## config.mk

```make
export PLATFORM = asap7
export DESIGN_NAME = bb_mem_ctrl
export DESIGN_NICKNAME = d
export VERILOG_FILES = /design/src/rtl/bb_mem_ctrl_pkg.sv /design/src/rtl/bb_mem_fetch_buf.sv /design/src/rtl/bb_mem_ctrl.sv
export SDC_FILE = /design/constraint.sdc
export NUM_CORES = 1
export LEC_CHECK = 0
export ABC_CLOCK_PERIOD_IN_PS = 519
export BUFFER_PORTS_ARGS = -buffer_cell BUFx2_ASAP7_75t_R
export CAP_MARGIN = 10
export CORE_AREA = 1.5 1.5 13.6 13.8
export CORNER = TC
export DETAILED_ROUTE_END_ITERATION = 12
export DIE_AREA = 0 0 15.1 15.3
export GPL_ROUTABILITY_DRIVEN = 1
export PLACE_DENSITY = 0.85
export SYNTH_ARGS = -nofsm -noshare
export SYNTH_HDL_FRONTEND = slang
export SYNTH_SLANG_ARGS = --single-unit
```

## constraint.sdc

```tcl
# times in ps, capacitances in fF
create_clock -name clk -period 519 [get_ports clk]
set_input_delay 51.9 -clock clk [delete_from_list [all_inputs] [get_ports clk]]
set_output_delay 51.9 -clock clk [all_outputs]
set_load 10 [all_outputs]
```

## src/rtl/bb_mem_ctrl_pkg.sv

```systemverilog
// Shared encodings for bb_mem_ctrl: FSM states, access kinds and core enable codes.
// DATA_WIDTH defaults here when the project-wide `DATA_WIDTH define is absent.
`ifndef DATA_WIDTH
`define DATA_WIDTH 32
`endif

package bb_mem_ctrl_pkg;

   localparam logic [1:0] ST_IDLE = 2'd0;
   localparam logic [1:0] ST_REQ  = 2'd1;
   localparam logic [1:0] ST_DONE = 2'd2;

   typedef enum logic [1:0] {
      KIND_FETCH = 2'd0,
      KIND_LOAD  = 2'd1,
      KIND_STORE = 2'd2
   } access_kind_e;

   localparam logic [1:0] OEN_IDLE  = 2'b00;
   localparam logic [1:0] OEN_FETCH = 2'b01;
   localparam logic [1:0] OEN_LOAD  = 2'b10;
   localparam logic [1:0] OEN_RSVD  = 2'b11;

   // Any write enable wins over a simultaneous read; the reserved read code behaves as a load.
   function automatic access_kind_e decode_kind(input logic [1:0] oen, input logic [1:0] ien);
      access_kind_e k;
      k = KIND_LOAD;
      if (ien != 2'b00) begin
         k = KIND_STORE;
      end else begin
         case (oen)
            OEN_FETCH:          k = KIND_FETCH;
            OEN_LOAD, OEN_RSVD: k = KIND_LOAD;
            default:            k = KIND_LOAD;
         endcase
      end
      return k;
   endfunction

endpackage

```

## src/rtl/bb_mem_fetch_buf.sv

```systemverilog
// One-entry fetch buffer (valid/tag/data) with combinational hit compare.
// Exists only when BB_MEM_FETCH_BUF_EN is defined.
`ifndef DATA_WIDTH
`define DATA_WIDTH 32
`endif

`ifdef BB_MEM_FETCH_BUF_EN
module bb_mem_fetch_buf
   import bb_mem_ctrl_pkg::*;
#(
   parameter int DATA_WIDTH = `DATA_WIDTH
) (
   input  logic                  clk,
   input  logic                  rst,
   input  logic [DATA_WIDTH-1:0] lookup_addr,
   output logic                  hit,
   output logic [DATA_WIDTH-1:0] hit_data,
   input  logic                  fill,
   input  logic [DATA_WIDTH-1:0] fill_tag,
   input  logic [DATA_WIDTH-1:0] fill_data,
   input  logic                  inval,
   input  logic [DATA_WIDTH-1:0] inval_addr
);

   logic                  valid;
   logic [DATA_WIDTH-1:0] tag;
   logic [DATA_WIDTH-1:0] data;

   always_ff @(posedge clk) begin
      if (rst) begin
         valid <= 1'b0;
         tag   <= '0;
         data  <= '0;
      end else if (fill) begin
         valid <= 1'b1;
         tag   <= fill_tag;
         data  <= fill_data;
      end else if (inval && (inval_addr == tag)) begin
         valid <= 1'b0;
      end
   end

   assign hit      = valid && (tag == lookup_addr);
   assign hit_data = data;

endmodule
`endif

```

## src/rtl/bb_mem_ctrl.sv

```systemverilog
// Core-side memory controller: fetch/load/store to a req/ack memory with timeout and sticky error.
// Optional one-entry fetch buffer selected by BB_MEM_FETCH_BUF_EN.
`ifndef DATA_WIDTH
`define DATA_WIDTH 32
`endif

module bb_mem_ctrl
   import bb_mem_ctrl_pkg::*;
#(
   parameter int DATA_WIDTH     = `DATA_WIDTH,
   parameter int TIMEOUT_CYCLES = 64,
   parameter int TO_CNT_W       = 7
) (
   input  logic                  clk,
   input  logic                  rst,
   input  logic [1:0]            i_ins_oen,
   input  logic [1:0]            i_ins_ien,
   input  logic [DATA_WIDTH-1:0] i_ins_addr,
   input  logic [DATA_WIDTH-1:0] i_ins_pc,
   input  logic [DATA_WIDTH-1:0] i_ins_data,
   output logic [DATA_WIDTH-1:0] o_ins_data,
   output logic                  o_ins_ready,
   output logic                  o_err,
   output logic                  o_mem_req,
   output logic                  o_mem_we,
   output logic [DATA_WIDTH-1:0] o_mem_addr,
   output logic [DATA_WIDTH-1:0] o_mem_wdata,
   input  logic                  i_mem_ack,
   input  logic [DATA_WIDTH-1:0] i_mem_rdata
);

   logic [1:0]            state;
   access_kind_e          kind;
   logic [DATA_WIDTH-1:0] addr_q;
   logic [DATA_WIDTH-1:0] wdata_q;
   logic [DATA_WIDTH-1:0] rdata_q;
   logic                  we_q;
   logic                  err_q;
   logic [TO_CNT_W-1:0]   to_cnt;

   access_kind_e          kind_next;
   logic [DATA_WIDTH-1:0] addr_next;
   logic                  req_present;
   logic                  bad_read;
   logic                  in_req;
   logic                  mem_done;
   logic                  timed_out;
   logic                  fetch_hit;
   logic [DATA_WIDTH-1:0] hit_data;

   always_comb begin
      kind_next   = decode_kind(i_ins_oen, i_ins_ien);
      addr_next   = (kind_next == KIND_FETCH) ? i_ins_pc : i_ins_addr;
      req_present = (i_ins_oen != OEN_IDLE) || (i_ins_ien != 2'b00);
      bad_read    = ((i_ins_ien != 2'b00) && (i_ins_oen != OEN_IDLE)) || (i_ins_oen == OEN_RSVD);
      in_req      = (state == ST_REQ);
      mem_done    = in_req && i_mem_ack;
      timed_out   = in_req && !i_mem_ack && (to_cnt == TO_CNT_W'(TIMEOUT_CYCLES - 1));
   end

`ifdef BB_MEM_FETCH_BUF_EN
   logic buf_hit;

   bb_mem_fetch_buf #(
      .DATA_WIDTH(DATA_WIDTH)
   ) u_fetch_buf (
      .clk        (clk),
      .rst        (rst),
      .lookup_addr(i_ins_pc),
      .hit        (buf_hit),
      .hit_data   (hit_data),
      .fill       (mem_done && (kind == KIND_FETCH)),
      .fill_tag   (addr_q),
      .fill_data  (i_mem_rdata),
      .inval      (mem_done && (kind == KIND_STORE)),
      .inval_addr (addr_q)
   );

   assign fetch_hit = (state == ST_IDLE) && (kind_next == KIND_FETCH) && buf_hit;
`else
   assign fetch_hit = 1'b0;
   assign hit_data  = '0;
`endif

   always_ff @(posedge clk) begin
      if (rst) begin
         state   <= ST_IDLE;
         kind    <= KIND_FETCH;
         addr_q  <= '0;
         wdata_q <= '0;
         rdata_q <= '0;
         we_q    <= 1'b0;
         err_q   <= 1'b0;
         to_cnt  <= '0;
      end else begin
         case (state)
            ST_IDLE: begin
               if (req_present) begin
                  kind    <= kind_next;
                  addr_q  <= addr_next;
                  we_q    <= (kind_next == KIND_STORE);
                  wdata_q <= (kind_next == KIND_STORE) ? i_ins_data : '0;
                  to_cnt  <= '0;
                  if (bad_read) begin
                     err_q <= 1'b1;
                  end
                  // A buffered fetch skips the memory and completes one cycle later.
                  if (fetch_hit) begin
                     rdata_q <= hit_data;
                     state   <= ST_DONE;
                  end else begin
                     rdata_q <= '0;
                     state   <= ST_REQ;
                  end
               end
            end
            ST_REQ: begin
               if (mem_done) begin
                  rdata_q <= (kind == KIND_STORE) ? '0 : i_mem_rdata;
                  to_cnt  <= '0;
                  state   <= ST_DONE;
               end else if (timed_out) begin
                  rdata_q <= '0;
                  err_q   <= 1'b1;
                  to_cnt  <= '0;
                  state   <= ST_DONE;
               end else begin
                  to_cnt <= to_cnt + TO_CNT_W'(1);
               end
            end
            ST_DONE: begin
               state <= ST_IDLE;
            end
            default: begin
               state <= ST_IDLE;
            end
         endcase
      end
   end

   always_comb begin
      o_mem_req   = in_req;
      o_mem_we    = in_req && we_q;
      o_mem_addr  = in_req ? addr_q : '0;
      o_mem_wdata = in_req ? wdata_q : '0;
      o_ins_ready = (state == ST_DONE);
      o_ins_data  = ((state == ST_DONE) && (kind != KIND_STORE)) ? rdata_q : '0;
      o_err       = err_q;
   end

endmodule
```

==> results of run 1 <==
## cells in the final DEF (no fill, tap or decap), types with 2 or more instances in the layout
master	synthesis	layout
BUFx3	0	5
AO21x1	37	37
BUFx2	54	258
AND4x1	35	35
AO22x1	32	32
AO32x2	10	10
OR4x1	2	2
INVx3	0	2
AND4x2	2	2
OR3x1	5	5
NOR2x1	36	36
OAI21x1	3	3
AND3x1	68	68
OA211x2	33	33
OR2x2	3	3
AOI21x1	2	2
BUFx4	0	9
NAND2x1	37	37
AO32x1	25	25
INVx1	78	77
DFFHQNx1	108	108
AND2x2	37	37
## area by class of cell
type | count | area, um2 | area share
Clock buffer | 12 | 1.181 | 0.01236
Sequential cell | 108 | 31.49 | 0.3297
Multi-Input combinational cell | 375 | 37.31 | 0.3906
Clock inverter | 2 | 0.1458 | 0.001526
Tap cell | 90 | 2.624 | 0.02748
Timing Repair Buffer | 262 | 19.25 | 0.2015
Inverter | 79 | 3.514 | 0.03679
## worst min-delay path by stage
stage | slack, ps | end | cells past startpoint | startpoint
after detailed placement | 60 | to_cnt[6]$_SDFFE_PP0P_ | 2 | to_cnt[6]$_SDFFE_PP0P_
final | 5 | rdata_q[17]$_SDFFE_PP0P_ | 2 | i_mem_rdata[17]
after global routing | 0.5 | rdata_q[17]$_SDFFE_PP0P_ | 2 | i_mem_rdata[17]
after global placement | 60 | to_cnt[6]$_SDFFE_PP0P_ | 2 | to_cnt[6]$_SDFFE_PP0P_
after CTS | 0.07 | rdata_q[14]$_SDFFE_PP0P_ | 2 | i_mem_rdata[14]
after floorplan | 47 | o_err$_SDFFE_PP0P_ | 1 | rst
## where the power goes
group	total (uW)	internal, uW	switching (uW)	leakage (uW)
clock network	115	40.4	74.9	0.00150
registers	286	274	12.5	0.0242
logic	170	66.5	104	0.0578
## sequential cells by signal (all words and copies together) (netlist names)
register  cells
addr_q       32
rdata_q      32
wdata_q      32
to_cnt        7
kind          2
state         2
o_err         1
## per-stage QoR
stage / util / power (uW) / instances
final: 0.6528 / 571.9 / 928
after global routing: 0.6528 / 588.9 / 928
after CTS: 0.6424 / 570.8 / 907
after detailed placement: 0.6328 / 463.1 / 892
after global placement: 0.6328 / 460.9 / 892
after floorplan: - / 432.3 / 620
## critical path, stage by stage (launching register included)
cell and delay [ps]:
DFFHQNx1 75, INVx4 39, NAND2x1 27, BUFx3 62, NOR2x1 26, BUFx2 42
## cells by family after synthesis
group | after synthesis | share of synthesized area
adders and majority gates | 1 | 0.001708
buffers and inverters | 137 | 0.1044
DFF | 108 | 0.4099
AOI/OAI and AO/OA | 145 | 0.2141
and+or+nand+nor | 229 | 0.2699
## routing by layer
layer  global-route usage  part of all wire  vias to the layer above
M7                      0                 0                        -
M6                      0                 0                        0
M5                0.04263             0.062                        0
M4                0.05844              0.16                      130
M3                 0.1825              0.44                      593
M2                 0.2075              0.33                     3362
M1                      -                 -                     2597
## what timing repair did
action / CTS / global route
gates resized for setup: 0 / 0
endpoints found under the hold margin: 1 / 21
hold buffers: 1 / 21
==> results.toml, run 1 <==
[synthesis]
ys_seq_area_frac = 0.4099
yosys-top-cells-area = "DFFHQNx1 41%, AND3x1 7.7%, AO22x1 5.5%"
ys_ff_latch = 108
avgSynthCellArea_um2 = 0.1239
synth_cells = 620
synth_area_um2 = 76.82
synthFlopType = "DFFHQNx1"
yosysTopAreaCell = "DFFHQNx1"
syn_nets = 755
yosysMostFrequentCell = "DFFHQNx1"
synth_commonest_cells = "108 x DFFHQNx1, 78 x INVx1, 68 x AND3x1, 54 x BUFx2"
synthArstFlopShare = 0
synth_top_cell_area_share = 0.4099
yosysUniqueCellTypes = 29
yosys_warnings = 1

[clock_network]
cts-root-buf = "BUFx4"
clock_latency_ps = 65
clk_pin_slew_ps = 28
cts_made_buffers = 9
cts_setup_buffers = 0
cts_buffer_depth = 2
cts.sinks = 108
tritoncts = "done"
h-tree-depth = 3

[sta]
setup_viol = 0
max_clock_freq_ghz = 2.402
max-slew-margin-rel = 0.2358
whs_ps = 5.478
setup_ws_ps = 102.7
fin_crit_sh = 0.8021
period_minus_slack_ps = 416.3
final.setup_skew_ps = 3.880
drv_slew = 0
grt_setup_unrepaired = "no"
totalNegativeSetupSlack_ps = 0
worst_slew_pin_slew_ps = 244.5
finalHoldViolCount = 0

[critical_path]
reg2reg_depth = 5
endpoint_kind = "output port"
crit_end = "o_mem_addr[30]"
reg2reg_slack_ps = 160
rr_startpoint = "state[1]$_SDFFE_PP0P_"
cp_max_fo = 37
cp_data_required_time_ps = 467
crit_start = "state[0]$_SDFFE_PP0P_"
crit_arrival_ps = 364
r2r-end = "addr_q[27]$_SDFFE_PP0P_"
critPathLaunchType = "flip-flop"
worstSetupPathType = "reg2out"

[detailed_routing]
via_per_inst = 7.200
ant_nets = 0
via_count = 6682
wl_per_cell_um = 2.123
wl_m4_um = 317
route.m3.wl_um = 870
drc = 0
routed_wl_um = 1970
drt-m2-wl_um = 659
drt-initial-drc-count = 262
drtPass1Iterations = 4

[floorplan]
row_count = 45
die_w_um = 15.10
io_pins = 235
fp.dieH_um = 15.30
die_area_um2 = 231.0
core_area_um2 = 146.3
start_util = 0.5251

[layout]
antenna-diode-count = 0
syn2layout_area_growth_pct = 24.33
stdcell_area_um2 = 95.51
drive_above_1_share = 0.4391
fin_nets = 970
fillers = 720

[run_status]
outcome = "finished, final reports clean"

[power_and_ir_drop]
ir_drop_mv = 1.791
powerDensity_nw_per_um2 = 5987
p_leak_uw = 0.08351

[placed_design]
hpwl_um = 1411
post-place-ws_ps = 158.8
gp_congestion = 0.5783
numPortBuffers = 234
place_area_um2 = 92.58

[min_path]
min_path_type = "in2reg"

[grt]
grt_max_degree = 109
first_global_vias = 6135
grt_pass1_wl_um = 2995
grt-ovfl-total = 0
groute.usage.overall = 0.09961

[flow_run]
max_cap_viol_count = 0
Power figures use the tool's default switching activity.
==> run 2: changes to the inputs <==
--- a/config.mk
+++ b/config.mk
@@ -5,15 +5,15 @@
 export SDC_FILE = /design/constraint.sdc
 export NUM_CORES = 1
 export LEC_CHECK = 0
-export ABC_CLOCK_PERIOD_IN_PS = 519
+export ABC_CLOCK_PERIOD_IN_PS = 340
 export BUFFER_PORTS_ARGS = -buffer_cell BUFx2_ASAP7_75t_R
 export CAP_MARGIN = 10
-export CORE_AREA = 1.5 1.5 13.6 13.8
+export CORE_AREA = 1.5 1.5 14.6 14.8
 export CORNER = TC
 export DETAILED_ROUTE_END_ITERATION = 12
-export DIE_AREA = 0 0 15.1 15.3
+export DIE_AREA = 0 0 16.1 16.3
 export GPL_ROUTABILITY_DRIVEN = 1
-export PLACE_DENSITY = 0.85
+export PLACE_DENSITY = 0.78
 export SYNTH_ARGS = -nofsm -noshare
 export SYNTH_HDL_FRONTEND = slang
 export SYNTH_SLANG_ARGS = --single-unit
==> constraint.sdc (replaced) <==
# times in ps, capacitances in fF
create_clock -name clk -period 340 [get_ports clk]
set_input_delay 34 -clock clk [delete_from_list [all_inputs] [get_ports clk]]
set_output_delay 34 -clock clk [all_outputs]
set_load 10 [all_outputs]
==> run 2 against run 1 <==
Effect of this change:
- critical path depth is 1 lower
- cell count is 10% higher
- die area is 14% higher
- first-iteration DRC count is 12% lower
- critical path type unchanged
- combinational power is 65% higher
- clock power is 100% higher
- register-to-register slack worse by 130 ps
- largest cell class unchanged
- via count is 3.0% higher
==> results.toml, run 2 (same netlist as run 1, synthesis figures left out) <==
[run_status]
outcome = "finished, final reports clean"

[critical_path]
cp_max_fo = 33
critPathLaunchType = "flip-flop"
cp_data_required_time_ps = 306
crit_arrival_ps = 289
endpoint_kind = "output port"
worstSetupPathType = "reg2out"

[sta]
worst_slew_pin_slew_ps = 137.3
period_minus_slack_ps = 322.8
max_clock_freq_ghz = 3.098
totalNegativeSetupSlack_ps = 0
grt_setup_unrepaired = "no"
setup_viol = 0
drv_slew = 0
max-slew-margin-rel = 0.5709
fin_crit_sh = 0.9494
finalHoldViolCount = 0
final.setup_skew_ps = 4.699

[layout]
fillers = 880
drive_above_1_share = 0.4930
final_cell_mix = "331 x BUFx2, 107 x DFFHQNx1, 77 x INVx1"
top_regs = "addr_q (32), rdata_q (32), wdata_q (32)"
stdcell_area_um2 = 103.2
antenna-diode-count = 0
layout_commonest_cell = "BUFx2"
regArea_um2 = 31.51
fin_nets = 1055
multi_input_area_um2 = 37.37
syn2layout_area_growth_pct = 34.39

[clock_network]
tritoncts = "done"
cts_made_buffers = 9
clock_latency_ps = 67
cts-root-buf = "BUFx4"
h-tree-depth = 3
clk_pin_slew_ps = 31
cts_buffer_depth = 2
cts.sinks = 108

[grt]
first_global_vias = 6466
grt_pass1_wl_um = 3196
grt-ovfl-total = 0
groute.usage.overall = 0.09329
grt_max_degree = 62

[placed_design]
place_area_um2 = 93.98
numPortBuffers = 234
gp_congestion = 0.5526
hpwl_um = 1440

[detailed_routing]
via_per_inst = 6.741
drc = 0
drt-initial-drc-count = 230
routed_wl_um = 2094
via_count = 6883
ant_nets = 0
drtPass1Iterations = 4
wl_per_cell_um = 2.051

[power_and_ir_drop]
ir_drop_mv = 3.141
powerDensity_nw_per_um2 = 9187
p_leak_uw = 0.09218

[floorplan]
io_pins = 235
core_area_um2 = 169.4
start_util = 0.4536
fp.dieH_um = 16.30
row_count = 48
die_area_um2 = 262.4
die_w_um = 16.10

[min_path]
min_path_type = "in2reg"

[flow_run]
max_cap_viol_count = 0
[run 2: changes by cell type in the layout (fill, tap and decap cells not counted), moves of 3 or more]
cell / change
BUFx6f: +3
BUFx10: +3
BUFx3: +6
BUFx2: +73
[run 2: worst paths after layout]
check | from | endpoint | slack (ps) | cells after the start
hold / removal | i_mem_rdata[0] | rdata_q[0]$_SDFFE_PP0P_ | 5 | 3
setup reg to reg | to_cnt[1]$_SDFFE_PP0P_ | rdata_q[27]$_SDFFE_PP0P_ | 29 | 4
setup / recovery | state[1]$_SDFFE_PP0P_ | o_ins_data[4] | 17 | 4
hold reg to reg | to_cnt[6]$_SDFFE_PP0P_ | to_cnt[6]$_SDFFE_PP0P_ | 59 | 2
[run 2: per-stage QoR]
step	total power (uW)	setup WS (ps)	std cells	utilization	hold WS (ps)
3_3_place_gp	710.9	40.07	908	0.5549	56.19
4_1_cts	950.8	5.121	1014	0.6064	0.2515
5_1_grt	976.4	2.885	1021	0.6096	0.2204
2_1_floorplan	659.8	33.92	620	-	28.71
6_report	948.4	17.19	1021	0.6096	4.774
3_5_place_dp	711.5	38.16	908	0.5549	56.17
[run 2: layout make-up]
type                            count  share of cell area
Sequential cell                   108              0.3052
Clock buffer                       13             0.01695
Timing Repair Buffer              347              0.2519
Tap cell                           96             0.02711
Clock inverter                      3            0.002824
Inverter                           79             0.03403
Multi-Input combinational cell    375              0.3620
[run 2: worst max-delay path, stage by stage (launching register included)]
cell and delay (ps):
DFFHQNx1 70, INVx1 24, AND2x4 38, AND3x1 36
BUFx2 38
[run 2: routing by layer]
layer | wire (um) | GRT usage
M7 | 0 | 0
M4 | 353 | 0.06097
M6 | 0 | 0
M2 | 710 | 0.1927
M3 | 903 | 0.1679
M5 | 127 | 0.03912
[run 2: timing repair]
item / CTS / global route
setup endpoints to repair: 32 / 31
endpoints found under the hold margin: 65 / 6
gates resized for setup: 3 / 1
hold buffers: 90 / 6
setup buffers: 0 / 1
[run 2: power breakdown]
group	internal, uW	switching (uW)	leakage (uW)	total (uW)
Sequential	418	18.0	0.0242	436
Clock	103	129	0.00266	232
Combinational	117	164	0.0653	281
Total	637	311	0.0922	948
==> run 3: changes to the inputs <==
--- a/config.mk
+++ b/config.mk
@@ -5,15 +5,17 @@
 export SDC_FILE = /design/constraint.sdc
 export NUM_CORES = 1
 export LEC_CHECK = 0
-export ABC_CLOCK_PERIOD_IN_PS = 340
+export ABC_CLOCK_PERIOD_IN_PS = 320
 export BUFFER_PORTS_ARGS = -buffer_cell BUFx2_ASAP7_75t_R
 export CAP_MARGIN = 10
-export CORE_AREA = 1.5 1.5 14.6 14.8
+export CORE_AREA = 1.5 1.5 13.9 14.1
 export CORNER = TC
 export DETAILED_ROUTE_END_ITERATION = 12
-export DIE_AREA = 0 0 16.1 16.3
+export DIE_AREA = 0 0 15.4 15.6
 export GPL_ROUTABILITY_DRIVEN = 1
-export PLACE_DENSITY = 0.78
+export PLACE_DENSITY = 0.82
 export SYNTH_ARGS = -nofsm -noshare
 export SYNTH_HDL_FRONTEND = slang
+export SYNTH_HIERARCHICAL = 1
+export SYNTH_MINIMUM_KEEP_SIZE = 0
 export SYNTH_SLANG_ARGS = --single-unit
==> constraint.sdc (replaced) <==
# times in ps, capacitances in fF
create_clock -name clk -period 320 [get_ports clk]
set_input_delay 32 -clock clk [delete_from_list [all_inputs] [get_ports clk]]
set_output_delay 32 -clock clk [all_outputs]
set_load 10 [all_outputs]
==> run 3 against run 2 <==
Effect of this change:
- sequential power increased by 6.2%
- setup slack got worse by 12 ps
- global-route usage increased by 0.81 points
==> results.toml, run 3 <==
[run_status]
outcome = "finished, final reports clean"

[detailed_routing]
via_count = 7077
wl_per_cell_um = 2.054
drt-initial-drc-count = 276
via_per_inst = 6.925
routed_wl_um = 2099
ant_nets = 0
drc = 0
drtPass1Iterations = 4

[critical_path]
endpoint_kind = "flip-flop"
crit_chain = "OR3x1 -> OR5x1 -> AO21x2 -> AO32x2"
crit_arrival_ps = 379
cp_max_fo = 34
critical_path.top_delay_family = "compound AO/OA/AOI/OAI gates"
path_buf_inv = 0
worstSetupPathType = "reg2reg"
slowest_delay_ps = 70
cp_data_required_time_ps = 384
crit_slowest_cell = "DFFHQNx1"
critPathLaunchType = "flip-flop"

[sta]
final.setup_skew_ps = 4.339
period_minus_slack_ps = 314.4
worst_slew_pin_slew_ps = 133.0
drv_slew = 0
whs_ps = 4.494
max_clock_freq_ghz = 3.181
finalHoldViolCount = 0
max-slew-margin-rel = 0.5845
setup_viol = 0
fin_crit_sh = 0.9825

[layout]
top_regs = "addr_q (32), rdata_q (32), wdata_q (32)"
fin_cells = 1022
fin_nets = 1060
layout_commonest_cell = "BUFx2"
final_cell_mix = "288 x BUFx2, 107 x DFFHQNx1, 77 x INVx1"
syn2layout_area_growth_pct = 35.45
drive_above_1_share = 0.4968
final_util = 0.6775
antenna-diode-count = 0

[floorplan]
io_pins = 235
fp.dieH_um = 15.60
die_w_um = 15.40
row_count = 46
start_util = 0.5002
core_area_um2 = 153.6
die_area_um2 = 240.2

[min_path]
min_path_type = "in2reg"

[grt]
grt_pass1_wl_um = 3236
grt_max_degree = 65
first_global_vias = 6666
groute.usage.overall = 0.1014
grt-ovfl-total = 0

[power_and_ir_drop]
p_leak_uw = 0.09488
ir_drop_mv = 2.896
powerDensity_nw_per_um2 = 9359

[clock_network]
tritoncts = "done"
cts-root-buf = "BUFx4"
clock_latency_ps = 66
h-tree-depth = 3
cts_buffer_depth = 2
cts_made_buffers = 9
clk_pin_slew_ps = 31
cts.sinks = 108

[synthesis]
avgSynthCellArea_um2 = 0.1239
syn_nets = 755
yosysTopAreaCell = "DFFHQNx1"
synth_top_cell_area_share = 0.4099
synthFlopType = "DFFHQNx1"
yosysMostFrequentCell = "DFFHQNx1"
yosys_warnings = 32
yosysUniqueCellTypes = 29
synth_commonest_cells = "108 x DFFHQNx1, 78 x INVx1, 68 x AND3x1, 54 x BUFx2"
yosys-top-cells-area = "DFFHQNx1 41%, AND3x1 7.7%, AO22x1 5.5%"
ys_ff_latch = 108
synth_cells = 620
synthArstFlopShare = 0
ys_seq_area_frac = 0.4099
synth_area_um2 = 76.82

[flow_run]
max_cap_viol_count = 0

[placed_design]
dp_cells = 903
hpwl_um = 1474
numPortBuffers = 234
gp_congestion = 0.5694
run 3: cell count changes in the layout (fill, tap and decap cells not counted), moves of 2 or more:
cell / before / now
BUFx3: 11 / 56
BUFx6f: 4 / 6
BUFx2: 331 / 288
INVx5: 1 / 3
BUFx10: 3 / 1
run 3: what timing repair did:
action                                  4_1_cts  5_1_grt
endpoints found under the hold margin        66        2
resized for setup                             4       52
endpoints found under the setup margin       90       89
setup buffers                                 3        1
cloned                                        0        1
hold buffers                                 96        2
run 3: final cells by class:
| type | instances | area (um2) |
|---|---|---|
| Fill cell | 735 | 49.53 |
| Multi-Input combinational cell | 375 | 37.46 |
| Clock buffer | 10 | 1.035 |
| Tap cell | 92 | 2.683 |
| Clock inverter | 6 | 0.7727 |
| Inverter | 79 | 3.514 |
| Sequential cell | 108 | 31.51 |
| Timing Repair Buffer | 352 | 27.09 |
run 3: final timing paths:
path                                             start                       end  slack, ps  cells after the start
worst min register to register  to_cnt[6]$_SDFFE_PP0P_    to_cnt[6]$_SDFFE_PP0P_         60                      2
worst max-delay path            to_cnt[1]$_SDFFE_PP0P_   rdata_q[2]$_SDFFE_PP0P_          6                      4
worst min-delay path                   i_mem_rdata[26]  rdata_q[26]$_SDFFE_PP0P_          4                      3
worst max register to register  to_cnt[1]$_SDFFE_PP0P_   rdata_q[2]$_SDFFE_PP0P_          6                      4
run 3: metrics by stage:
stage	setup WS [ps]	power (uW)	setup TNS (ps)	cell area [um2]
6_report	5.596	973.8	0	104.1
5_1_grt	-2.498	1003	-2.757	104.1
4_1_cts	3.004	969.8	0	102.9
3_5_place_dp	18.92	754.4	0	93.66
3_3_place_gp	24.38	750.6	0	93.66
2_1_floorplan	13.92	701.0	0	76.82
run 3: worst register-to-register path, stage delays in order (launching register included):
cell and delay [ps]:
DFFHQNx1 70, OR3x1 47, OR5x1 67, AO21x2 66
AO32x2 64
run 3: kinds of logic after synthesis:
family	share of synthesized area
AND/OR/NAND/NOR	0.2699
AO/OA/AOI/OAI	0.2141
buffers and inverters	0.1044
flip-flops	0.4099
adder cells (fa/ha/maj)	0.001708
run 3: where the power goes:
| group | leakage (uW) | total [uW] | switching [uW] | internal (uW) |
|---|---|---|---|---|
| clock | 0.00189 | 204 | 137 | 67.8 |
| sequential | 0.0242 | 463 | 19.2 | 444 |
| combinational | 0.0688 | 307 | 177 | 129 |
run 3: routing by layer:
layer,GRT usage,wire length (um)
M6,0,0
M4,0.05836,317
M2,0.2022,703
M7,0,0
M3,0.1976,954
M5,0.03835,123
